--- src/rtl/serial_add_ctrl_pkg.sv ---
// Shared types for the bit-serial adder/subtractor controller.
// Contents: FSM state type with fixed encoding (IDLE=0, RUN=1, DONE=2).
package serial_add_ctrl_pkg;

  typedef enum logic [1:0] {
    StIdle = 2'd0,
    StRun  = 2'd1,
    StDone = 2'd2
  } state_e;

endpackage

--- src/rtl/serial_add_ctrl_full_adder.sv ---
// Single-bit full adder cell, purely combinational.
// Ports:
//   A, B, C : addend bits and carry-in
//   S       : sum bit
//   Cy      : carry-out
module full_adder (
  input  logic A,
  input  logic B,
  input  logic C,
  output logic S,
  output logic Cy
);

  logic w_p;

  assign w_p = A ^ B;
  assign S   = w_p ^ C;
  assign Cy  = (A & B) | (C & w_p);

endmodule

--- src/rtl/serial_add_ctrl.sv ---
// Bit-serial adder/subtractor controller. One shared full_adder cell processes the operands
// LSB first, one bit per clock, through a carry flip-flop.
// Ports:
//   clk, rst_n : clock, asynchronous active-low reset
//   start      : operation request, sampled only in IDLE
//   sub        : 0 = a+b+cin, 1 = a-b (cin ignored)
//   a, b, cin  : operands and add-mode carry-in, sampled with start
//   busy       : high in RUN and DONE
//   done       : one-cycle pulse when sum/cout are updated
//   sum, cout  : registered result and final carry (sub mode: 1 = no borrow)
module serial_add_ctrl
  import serial_add_ctrl_pkg::*;
#(
  parameter int unsigned WIDTH = 8
) (
  input  logic             clk,
  input  logic             rst_n,
  input  logic             start,
  input  logic             sub,
  input  logic [WIDTH-1:0] a,
  input  logic [WIDTH-1:0] b,
  input  logic             cin,
  output logic             busy,
  output logic             done,
  output logic [WIDTH-1:0] sum,
  output logic             cout
);

  localparam int unsigned CntW = $clog2(WIDTH);
  localparam logic [CntW-1:0] CntLast = CntW'(WIDTH - 1);

  state_e           r_state;
  logic [WIDTH-1:0] r_a_sh;
  logic [WIDTH-1:0] r_b_sh;
  logic [WIDTH-1:0] r_res_sh;
  logic [CntW-1:0]  r_cnt;
  logic             r_carry;
  logic             r_busy;
  logic             r_done;
  logic [WIDTH-1:0] r_sum;
  logic             r_cout;

  logic             w_s;
  logic             w_cy;
  logic [WIDTH-1:0] w_res_next;

  full_adder u_fa (
    .A  (r_a_sh[0]),
    .B  (r_b_sh[0]),
    .C  (r_carry),
    .S  (w_s),
    .Cy (w_cy)
  );

  // New sum bit enters at the MSB so that after WIDTH shifts bit 0 sits at the LSB.
  assign w_res_next = {w_s, r_res_sh[WIDTH-1:1]};

  always_ff @(posedge clk or negedge rst_n) begin
    if (!rst_n) begin
      r_state  <= StIdle;
      r_a_sh   <= '0;
      r_b_sh   <= '0;
      r_res_sh <= '0;
      r_cnt    <= '0;
      r_carry  <= 1'b0;
      r_busy   <= 1'b0;
      r_done   <= 1'b0;
      r_sum    <= '0;
      r_cout   <= 1'b0;
    end else begin
      unique case (r_state)
        StIdle: begin
          if (start) begin
            // Subtraction as a + ~b + 1: invert B and force the initial carry.
            r_a_sh  <= a;
            r_b_sh  <= sub ? ~b : b;
            r_carry <= sub ? 1'b1 : cin;
            r_cnt   <= '0;
            r_busy  <= 1'b1;
            r_state <= StRun;
          end
        end
        StRun: begin
          r_res_sh <= w_res_next;
          r_a_sh   <= {1'b0, r_a_sh[WIDTH-1:1]};
          r_b_sh   <= {1'b0, r_b_sh[WIDTH-1:1]};
          r_carry  <= w_cy;
          r_cnt    <= r_cnt + 1'b1;
          if (r_cnt == CntLast) begin
            r_sum   <= w_res_next;
            r_cout  <= w_cy;
            r_done  <= 1'b1;
            r_state <= StDone;
          end
        end
        StDone: begin
          r_done  <= 1'b0;
          r_busy  <= 1'b0;
          r_state <= StIdle;
        end
        default: begin
          r_done  <= 1'b0;
          r_busy  <= 1'b0;
          r_state <= StIdle;
        end
      endcase
    end
  end

  assign busy = r_busy;
  assign done = r_done;
  assign sum  = r_sum;
  assign cout = r_cout;

endmodule

--- config.mk ---
export PLATFORM = ihp-sg13g2
export DESIGN_NAME = serial_add_ctrl
export DESIGN_NICKNAME = d
export VERILOG_FILES = /design/src/rtl/serial_add_ctrl_pkg.sv /design/src/rtl/serial_add_ctrl_full_adder.sv /design/src/rtl/serial_add_ctrl.sv
export SDC_FILE = /design/constraint.sdc
export NUM_CORES = 1
export LEC_CHECK = 0
export BUFFER_PORTS_ARGS = -buffer_cell sg13g2_buf_2
export CAP_MARGIN = 0
export CORE_MARGIN = 18
export CORE_UTILIZATION = 45
export CTS_CLUSTER_DIAMETER = 200
export DETAILED_ROUTE_END_ITERATION = 7
export PLACE_DENSITY = 0.67
export SLEW_MARGIN = 40
export SYNTH_ARGS = -nofsm -noshare
export SYNTH_HDL_FRONTEND = slang
export SYNTH_SLANG_ARGS = --single-unit
--- constraint.sdc ---
create_clock -name clk -period 1.4 [get_ports clk]
set_input_delay 0.07 -clock clk [delete_from_list [all_inputs] [get_ports clk]]
set_output_delay 0.07 -clock clk [all_outputs]
set_load 0.03 [all_outputs]
Word-level counts from Yosys, hierarchy flattened
Cells that the tools add are included.

word-level totals
  bits in registers = 41
  input bits = 21

operators by class
  $add $sub $neg = 1
  bitwise gates (word level) = 8
  mux-type cells = 17
  equality and inequality tests = 4
  reductions and logical operators = 7

operator list
  operator               number
  $pmux W8 S2            2
  $mux W8                3
  $reduce_and A2 Y1      5
  $not A8 Y8             1
  $pmux W1 S2            3
  $pmux W3 S2            1
  $mux W1                4
  $mux W2                2
  $ne A2 B2 Y1 const B   2
  $pmux W2 S2            1
  $add A3 B1 Y3 const B  1
  $eq A3 B3 Y1 const B   1
  $mux W3                1
  $and A1 B1 Y1          2
  $eq A2 B1 Y1 const B   1
  $logic_not A2 Y1       1
  $not A1 Y1             2
  $reduce_bool A2 Y1     1
  $xor A1 B1 Y1          2
  $or A1 B1 Y1           1

Longest topological paths before layout
Gate-level depths: netlist of run 1.

  depth in word-level cells = 4
  gate-level depth with buffers = 5
  gate-level depth less buffers = 3

By module
Synthesis of run 1 repeated with hierarchy kept, for this count alone.

second synthesis, totals
  cells, all modules = 153
  area total of the unflattened synthesis = 3322.0 sq um

modules (own cells, without submodules)
  module           area each (sq um)  cells an instance  instances
  serial_add_ctrl  3269.4             148                1
  full_adder       52.6               5                  1

Worst setup path before layout of run 1
Ideal clock, no wire load.

  kind = reg-to-reg
  from = register r_state[1]
  to = register r_cout, in the netlist cout
  data required time = 1.278 ns
  arrival = 0.779 ns
  library setup time = 0.122 ns
  period minus slack after synthesis = 0.901 ns
  path buffers = 2
  path slack = 0.499 ns
  stages on the path, launching flop included = 6
  path through = dfrbpq_1 buf_8 nand2b_2 nor3_2 buf_8 mux2_1

between the ends
  word-level cells in the longest chain between the ends = 2

RTL lines
  element                             line                   text
  from (decl)                         serial_add_ctrl.sv:32  state_e r_state;
  from (signal assigned)              serial_add_ctrl.sv:60  r_state <= StIdle;
  from (signal assigned)              serial_add_ctrl.sv:80  r_state <= StRun;
  from (signal assigned)              serial_add_ctrl.sv:93  r_state <= StDone;
  $eq A2 B1 Y1                        serial_add_ctrl.sv:71  unique case (r_state)
  $reduce_and A2 Y1 (no source line)  --
  to (signal assigned)                serial_add_ctrl.sv:91  r_cout <= w_cy;
  to (decl)                           serial_add_ctrl.sv:41  logic r_cout;

Every way passes these cells.
A chain may end at the register's enable or synchronous reset.

Worst setup path in the final report of run 1
  from = register r_state[1]
  to = register r_sum[4], in the netlist sum[4]

between the ends
  word-level cells in the longest chain between the ends = 2

RTL lines
  element                             line                   text
  $eq A2 B1 Y1                        serial_add_ctrl.sv:71
  $reduce_and A2 Y1 (no source line)  --
  to (signal assigned)                serial_add_ctrl.sv:90  r_sum <= w_res_next;
  to (decl)                           serial_add_ctrl.sv:40  logic [WIDTH-1:0] r_sum;

Every way passes these cells.

==> impl_metrics.yaml, run 1 <==
run_status:
  run_status: "finished clean"
drt:
  wl_um: 5330
  route.metal3.wl_um: 2380
  firstDrtPassIters: 4
  dr_wl_metal4_um: 65
  drt_iter0_drc: 92
  dr_total_vias: 1266
  drt_drc_violations_left: 0
  wl_per_cell_um: 27.0
  drt-metal2-wl_um: 2880
  final_antenna_net_count: 0
  vias_per_cell: 6.43
global_route:
  grt_antenna_before_repair: 0
  gr-total-overflow: 0
  grt_pass1_wl_um: 8620
  gr-usage-all-layers: 0.0519
  grt_max_degree: 9
  grt_pass1_vias: 1364
setup_path:
  rr_startpoint: "r_state[1]"
  slowest_delay_ns: 0.24
  crit_cells: 4
  crit_chain: "nand2b_2, nor3_2, buf_1, mux2_1"
  worstSetupStartpointType: "flip-flop"
  reg2reg_slack_ns: 0.23
  crit_fanout: 8
  crit_start: "r_state[1]"
  rr_endpoint: "sum[4]"
  worstPathBufferInverterCount: 1
  endpoint: "sum[4]"
  worstRegToRegCells: 4
  cp.required_ns: 1.51
  arrival_ns: 1.28
  criticalPathCategory: "flip-flop to flip-flop"
  critical-path-slowest-cell: "buf_1"
  end_kind: "flip-flop"
  crit_family: "simple AND/OR/NAND/NOR gates"
clock_tree:
  cts_tree: "built"
  clk_path_buf_depth: 2
  numClockSinks: 40
  cts_resized: 0
  htree_levels: 3
  clockRootBuffer: "buf_4"
  clk_latency_ns: 0.23
  post-cts-setup-buffer-count: 0
  clk_pin_slew_worst_paths_ns: 0.04
  cts.hold.buffers_added: 0
  cts_inserted_buffers: 9
placed_design:
  gp_congestion: 0.508
  dpl_worst_slack_ns: 0.228
  dp_hpwl_um: 4150
  place_area_sq_um: 3640
  io_buffers: 31
layout:
  diodes: 0
  syn_to_final_growth_pct: 11.5
  multi_input_area_sq_um: 1250
  nFillCells: 395
  fin_nets: 220
  finalInstanceArea_sq_um: 3770
  drive_gt1_frac: 0.223
  regArea_sq_um: 1960
logic_synthesis:
  syn_avg_cell_area_sq_um: 22.5
  synth_comb_area_leader: "multiplexers"
  synthDistinctLibCells: 24
  yosysTopAreaCellShare: 0.580
  synth_top_cell_by_area: "dfrbpq_1"
  synth.most_common_cell: "dfrbpq_1"
  synthMuxAreaShare: 0.172
  yosys-top-cells-area: "dfrbpq_1 58%, mux2_1 17%, o21ai_1 4.8%, xor2_1 3.0%, a22oi_1 2.9%"
  ys.flop_type: "dfrbpq_1"
  synthTopCellsByCount: "40 x dfrbpq_1, 32 x mux2_1, 18 x o21ai_1, 9 x a22oi_1, 7 x xor2_1"
  synth_xor_area_frac: 0.0429
  syn-num-nets: 171
  synth_area_sq_um: 3380
  synthSimpleGateAreaFrac: 0.0617
  synth-compound-area-share: 0.0944
  synth_seq_cells: 40
  ys_seq_area_frac: 0.580
  synth_warnings: 1
  postSynthCellCount: 150
pwr:
  p_per_area_nw_per_um2: 1090
  ir_worst_vdd_uv: 5600
  leakagePower_nw: 235
  p_total_w: 0.00410
sta:
  hold_slack_ns: 0.0731
  drv_fanout: 0
  rsz0062_at_grt: "false"
  clock-skew-final_ns: 0.00406
  relSlewSlack: 0.876
  max_freq_ghz: 0.852
  period_share: 0.839
  slew_violations: 0
  hold_viol_final: 0
  period_minus_slack_ns: 1.17
  setup_slack_ns: 0.226
  setup_viol: 0
  tightest_slew_ns: 0.312
  setup_tns_ns: 0
run:
  maxCapViolations: 0
floorplanning:
  core_area_sq_um: 7190
  dieArea_sq_um: 15000
  n_tap_cell: 0
  die_height_um: 123
  ios: 32
  start_util: 0.470
  num_rows: 22
  die_x_um: 123
worst_hold_path:
  min_path_type: "primary input to async pin"
-- kinds of logic (layout without fill, tap and decap cells) --
| kind of cell | after synthesis | count (layout) |
|---|---|---|
| AOI/OAI and AO/OA | 32 | 32 |
| DFF | 40 | 40 |
| xor gates and xnor gates | 10 | 10 |
| buffers and inverters | 14 | 61 |
| and+or+nand+nor | 22 | 22 |
| muxes | 32 | 32 |
-- report_power, final --
group | total, W | internal, W | switching, W
sequential | 0.00247 | 0.00225 | 0.000212
clock | 0.000467 | 0.000235 | 0.000232
combinational | 0.00117 | 0.000629 | 0.000537
-- registers in the layout (all words and copies together) (netlist names) --
register / flops
r_cnt: 3
r_res_sh: 7
busy: 1
cout: 1
r_a_sh: 8
sum: 8
r_b_sh: 8
r_state: 2
r_carry: 1
done: 1
-- cell usage in the layout, fill, tap and decap left out, drive strengths merged, types with 2 or more instances in the layout --
cell type and count:
mux2 32, nand2b 2, a21oi 2, or2 3, xor2 7, inv 5, xnor2 3, a21o 2
nor2b 6, nor4 2, nor2 5, buf 56, nand2 2, dfrbpq 40, o21ai 18, a22oi 9
-- area by class of cell --
class	instances	share of cell area
Timing Repair Buffer	47	0.106
Inverter	5	0.00722
Clock buffer	9	0.0346
Sequential cell	40	0.520
Multi-Input combinational cell	96	0.333
-- worst min-delay path by stage --
stage | start | endpoint | slack, ns | depth (start not counted)
floorplan | rst_n | busy | 0.17 | 0
global placement | done | done | 0.28 | 2
detailed placement | r_b_sh[2] | r_b_sh[2] | 0.29 | 2
CTS | rst_n | r_b_sh[7] | 0.07 | 1
global route | rst_n | r_b_sh[7] | 0.06 | 1
finish | rst_n | r_b_sh[7] | 0.07 | 1
-- through the flow --
stage	instances	utilization
2_1_floorplan	150	-
3_3_place_gp	188	0.507
5_1_grt	197	0.525
6_report	197	0.525
4_1_cts	197	0.525
3_5_place_dp	188	0.507
-- per-layer routing --
| metal | share of wire | track usage |
|---|---|---|
| Metal5 | 0 | 0 |
| Metal4 | 0.012 | 0 |
| Metal3 | 0.45 | 0.0832 |
| Metal2 | 0.54 | 0.130 |
No activity file was read; power rests on OpenSTA's default activity.
==> inputs of run 2 (changes only) <==
clock period = 1.13 ns   (was 1.4 ns; I/O delays follow)
==> impl_metrics.yaml, run 2 (synthesized netlist as in run 1, its figures left out) <==
setup_path:
  end_kind: "flip-flop"
  arrival_ns: 1.12
  endpoint: "r_b_sh[3]"
  worstSetupStartpointType: "flip-flop"
  crit_start: "r_state[1]"
  rr_endpoint: "r_b_sh[3]"
  crit_fanout: 8
  worstRegToRegCells: 5
  reg2reg_slack_ns: 0.10
  rr_startpoint: "r_state[1]"
  cp.required_ns: 1.22
  criticalPathCategory: "flip-flop to flip-flop"
floorplanning:
  ios: 32
  dieArea_sq_um: 15000
  die_x_um: 123
  core_area_sq_um: 7190
  n_tap_cell: 0
  start_util: 0.470
  die_height_um: 123
  num_rows: 22
drt:
  wl_per_cell_um: 26.3
  firstDrtPassIters: 4
  drt_drc_violations_left: 0
  route.metal3.wl_um: 2460
  wl_um: 5220
  final_antenna_net_count: 0
  vias_per_cell: 6.28
  dr_wl_metal4_um: 28
  dr_total_vias: 1243
  drt_iter0_drc: 64
  drt-metal2-wl_um: 2730
clock_tree:
  cts_tree: "built"
  numClockSinks: 40
  clk_pin_slew_worst_paths_ns: 0.04
  htree_levels: 3
  clk_latency_ns: 0.22
  cts_inserted_buffers: 9
  clockRootBuffer: "buf_4"
  clk_path_buf_depth: 2
  post-cts-setup-buffer-count: 0
run_status:
  run_status: "finished clean"
layout:
  fin_util: 0.528
  fin_nets: 221
  diodes: 0
  final_cell_mix: "40 x dfrbpq_1, 33 x buf_2, 32 x mux2_1, 18 x o21ai_1, 14 x buf_1"
  syn_to_final_growth_pct: 12.3
  drive_gt1_frac: 0.232
  final_common_cell: "dfrbpq_1"
sta:
  hold_viol_final: 0
  tightest_slew_ns: 0.324
  clock-skew-final_ns: 0.00348
  max_freq_ghz: 0.972
  relSlewSlack: 0.871
  rsz0062_at_grt: "false"
  setup_tns_ns: 0
  slew_violations: 0
  setup_viol: 0
  hold_slack_ns: 0.0725
  period_share: 0.910
  period_minus_slack_ns: 1.03
  drv_fanout: 0
global_route:
  grt_antenna_before_repair: 0
  grt_max_degree: 9
  metal4_usage: 0
  grt_pass1_vias: 1343
  grt_pass1_wl_um: 8480
  use_metal2: 0.128
  grt_util_metal3: 0.0802
  gr-total-overflow: 0
  grt_busiest_layer: "Metal2"
  gr-usage-all-layers: 0.0506
pwr:
  clkPwrFrac: 0.115
  leakagePower_nw: 235
  comb_power_share: 0.287
  p_seq_frac: 0.598
  p_int_w: 0.00389
  ir_worst_vdd_uv: 8420
  switching_power_w: 0.00122
  p_per_area_nw_per_um2: 1350
  p_sw_frac: 0.239
placed_design:
  dp_hpwl_um: 3960
  gp_congestion: 0.509
  io_buffers: 31
worst_hold_path:
  min_path_type: "primary input to async pin"
run:
  maxCapViolations: 0
## run 2: routing by layer
| metal | share of wire | up-vias |
|---|---|---|
| Metal1 | - | 664 |
| Metal2 | 0.52 | 572 |
| Metal3 | 0.47 | 7 |
| Metal4 | 0.0054 | 0 |
| Metal5 | 0 | - |
## run 2: worst min path at each step
stage	startpoint	depth (start not counted)	to	slack (ns)
2_1_floorplan	rst_n	0	busy	0.15
3_3_place_gp	done	2	done	0.28
3_5_place_dp	done	2	done	0.29
4_1_cts	rst_n	1	r_b_sh[6]	0.06
5_1_grt	rst_n	1	r_b_sh[6]	0.06
6_report	rst_n	1	r_b_sh[7]	0.07
## run 2: repair_timing
item                                    4_1_cts  5_1_grt
hold buffers                                  0        0
endpoints found under the hold margin         0        0
gates resized for setup                       0        1
endpoints found under the setup margin        0        4
## run 2: power groups by stage
| stage | Clock, W | Sequential [W] | Combinational, W |
|---|---|---|---|
| 2_1_floorplan | 0 | 0.00317 | 0.00104 |
| 3_3_place_gp | 0 | 0.00306 | 0.00143 |
| 3_5_place_dp | 0 | 0.00309 | 0.00146 |
| 4_1_cts | 0.000606 | 0.00306 | 0.00148 |
| 5_1_grt | 0.000671 | 0.00312 | 0.00160 |
| 6_report | 0.000588 | 0.00305 | 0.00146 |
## run 2: final cells by class
| cell class | instances | area, sq um |
|---|---|---|
| clock buffers | 9 | 131 |
| repair buffers | 48 | 425 |
| multi-input cells | 96 | 1250 |
| inverters | 5 | 27.2 |
| fillers | 386 | 3390 |
| flip-flops and latches | 40 | 1960 |
## run 2: worst max-delay path, stage by stage, from the launching register on
cell and delay [ns]:
dfrbpq_1 0.22, buf_1 0.19, buf_1 0.18, buf_1 0.16, o21ai_1 0.09, o21ai_1 0.05
## run 2: metrics by stage
stage / instances / instance area [sq um] / total power, W / setup WS [ns]
global route: 198 / 3800 / 0.00539 / 0.0255
global placement: 189 / 3660 / 0.00449 / 0.118
CTS: 198 / 3790 / 0.00515 / 0.0659
floorplan: 150 / 3380 / 0.00420 / 0.229
detailed placement: 189 / 3660 / 0.00455 / 0.0754
finish: 198 / 3800 / 0.00511 / 0.101
==> inputs of run 3 (changes only) <==
CORE_UTILIZATION = 55   (was 45)
PLACE_DENSITY = 0.8   (was 0.67)
==> impl_metrics.yaml, run 3 (synthesized netlist as in run 1, its figures left out) <==
run_status:
  run_status: "finished clean"
setup_path:
  worstRegToRegCells: 5
  criticalPathCategory: "flip-flop to flip-flop"
  rr_startpoint: "r_state[1]"
  crit_cells: 5
  rr_endpoint: "r_b_sh[5]"
  worstPathBufferInverterCount: 3
  crit_chain: "buf_2, buf_1, buf_1, o21ai_1, o21ai_1"
  end_kind: "flip-flop"
  worstSetupStartpointType: "flip-flop"
  slowest_delay_ns: 0.25
  reg2reg_slack_ns: 0.09
  crit_family: "buffers and inverters"
  cp.required_ns: 1.22
  crit_start: "r_state[1]"
  endpoint: "r_b_sh[5]"
  arrival_ns: 1.13
  critical-path-slowest-cell: "dfrbpq_1"
  crit_fanout: 8
floorplanning:
  dieArea_sq_um: 13100
  start_util: 0.575
  ios: 32
  die_x_um: 114
  die_height_um: 114
  n_tap_cell: 0
  core_area_sq_um: 5880
  num_rows: 20
pwr:
  ir_worst_vdd_uv: 9500
  p_seq_frac: 0.594
  clkPwrFrac: 0.114
  leakagePower_nw: 153
  p_sw_frac: 0.241
  switching_power_w: 0.00124
  p_int_w: 0.00390
  p_per_area_nw_per_um2: 1350
  comb_power_share: 0.292
  p_total_w: 0.00515
sta:
  max_freq_ghz: 0.965
  drv_fanout: 0
  relSlewSlack: 0.885
  rsz0062_at_grt: "false"
  hold_slack_ns: 0.0476
  period_minus_slack_ns: 1.04
  clock-skew-final_ns: 0.00354
  slew_violations: 0
  hold_viol_final: 0
  setup_viol: 0
  period_share: 0.917
  tightest_slew_ns: 0.288
  setup_tns_ns: 0
drt:
  final_antenna_net_count: 0
  wl_um: 5340
  drt_iter0_drc: 89
  vias_per_cell: 6.32
  wl_per_cell_um: 26.8
  drt_drc_violations_left: 0
  dr_total_vias: 1257
  firstDrtPassIters: 4
run:
  maxCapViolations: 0
placed_design:
  gp_congestion: 0.507
  dp_hpwl_um: 4120
  io_buffers: 31
layout:
  drive_gt1_frac: 0.236
  nFillCells: 288
  fin_nets: 222
  diodes: 0
  syn_to_final_growth_pct: 13.0
  final_cell_mix: "40 x dfrbpq_1, 33 x buf_2, 32 x mux2_1, 18 x o21ai_1, 14 x buf_1"
  final_common_cell: "dfrbpq_1"
global_route:
  grt_pass1_vias: 1348
  grt_max_degree: 9
  grt_pass1_wl_um: 8500
  gr-total-overflow: 0
  grt_antenna_before_repair: 0
  gr-usage-all-layers: 0.0612
clock_tree:
  clk_pin_slew_worst_paths_ns: 0.04
  clk_latency_ns: 0.22
  clk_path_buf_depth: 2
  htree_levels: 3
  clockRootBuffer: "buf_4"
  cts.hold.buffers_added: 0
  cts_inserted_buffers: 9
  numClockSinks: 40
  cts_tree: "built"
worst_hold_path:
  min_path_type: "primary input to async pin"
## run 3: changes by cell type in the layout (fill, tap and decap cells not counted), sizes merged
cell | before | now
buf | 57 | 58
## run 3: routing by layer
| metal | vias to the layer above | routed length, um | global-route usage |
|---|---|---|---|
| Metal1 | 660 | - | - |
| Metal4 | 0 | 102 | 0 |
| Metal2 | 565 | 2990 | 0.162 |
| Metal5 | - | 0 | 0 |
| Metal3 | 32 | 2240 | 0.0915 |
## run 3: what timing repair did
item	CTS	global route
setup buffers	0	0
gates resized for setup	0	1
setup endpoints to repair	0	4
## run 3: per-stage QoR
stage | area, sq um | instances | utilization | setup slack [ns]
floorplan | 3380 | 150 | - | 0.229
global placement | 3690 | 190 | 0.627 | 0.156
detailed placement | 3690 | 190 | 0.627 | 0.0825
CTS | 3820 | 199 | 0.649 | 0.0607
global route | 3820 | 199 | 0.650 | 0.0196
finish | 3820 | 199 | 0.650 | 0.0934
## run 3: cell type report
| class | count | area [sq um] | share of cell area |
|---|---|---|---|
| flip-flops and latches | 40 | 1960 | 0.513 |
| multi-input cells | 96 | 1250 | 0.328 |
| repair buffers | 49 | 448 | 0.117 |
| clock buffers | 9 | 131 | 0.0342 |
| inverters | 5 | 27.2 | 0.00713 |
## run 3: worst min path at each step
stage,start,end,slack (ns),depth (start not counted)
floorplan,rst_n,busy,0.15,0
global placement,rst_n,r_b_sh[7],0.27,1
detailed placement,rst_n,r_b_sh[7],0.28,1
CTS,rst_n,r_b_sh[7],0.04,1
global route,rst_n,r_b_sh[1],0.03,1
finish,rst_n,r_b_sh[1],0.05,1
## run 3: worst register-to-register path, stage by stage (launching register included)
cell and delay [ns]:
dfrbpq_1 0.25, buf_2 0.16, buf_1 0.15, buf_1 0.19
o21ai_1 0.10, o21ai_1 0.05
## run 3: power by group through the flow
stage | Sequential, W | Clock [W] | Combinational [W]
finish | 0.00306 | 0.000586 | 0.00150
global placement | 0.00305 | 0 | 0.00146
detailed placement | 0.00309 | 0 | 0.00150
global route | 0.00312 | 0.000658 | 0.00164
floorplan | 0.00317 | 0 | 0.00104
CTS | 0.00307 | 0.000602 | 0.00152
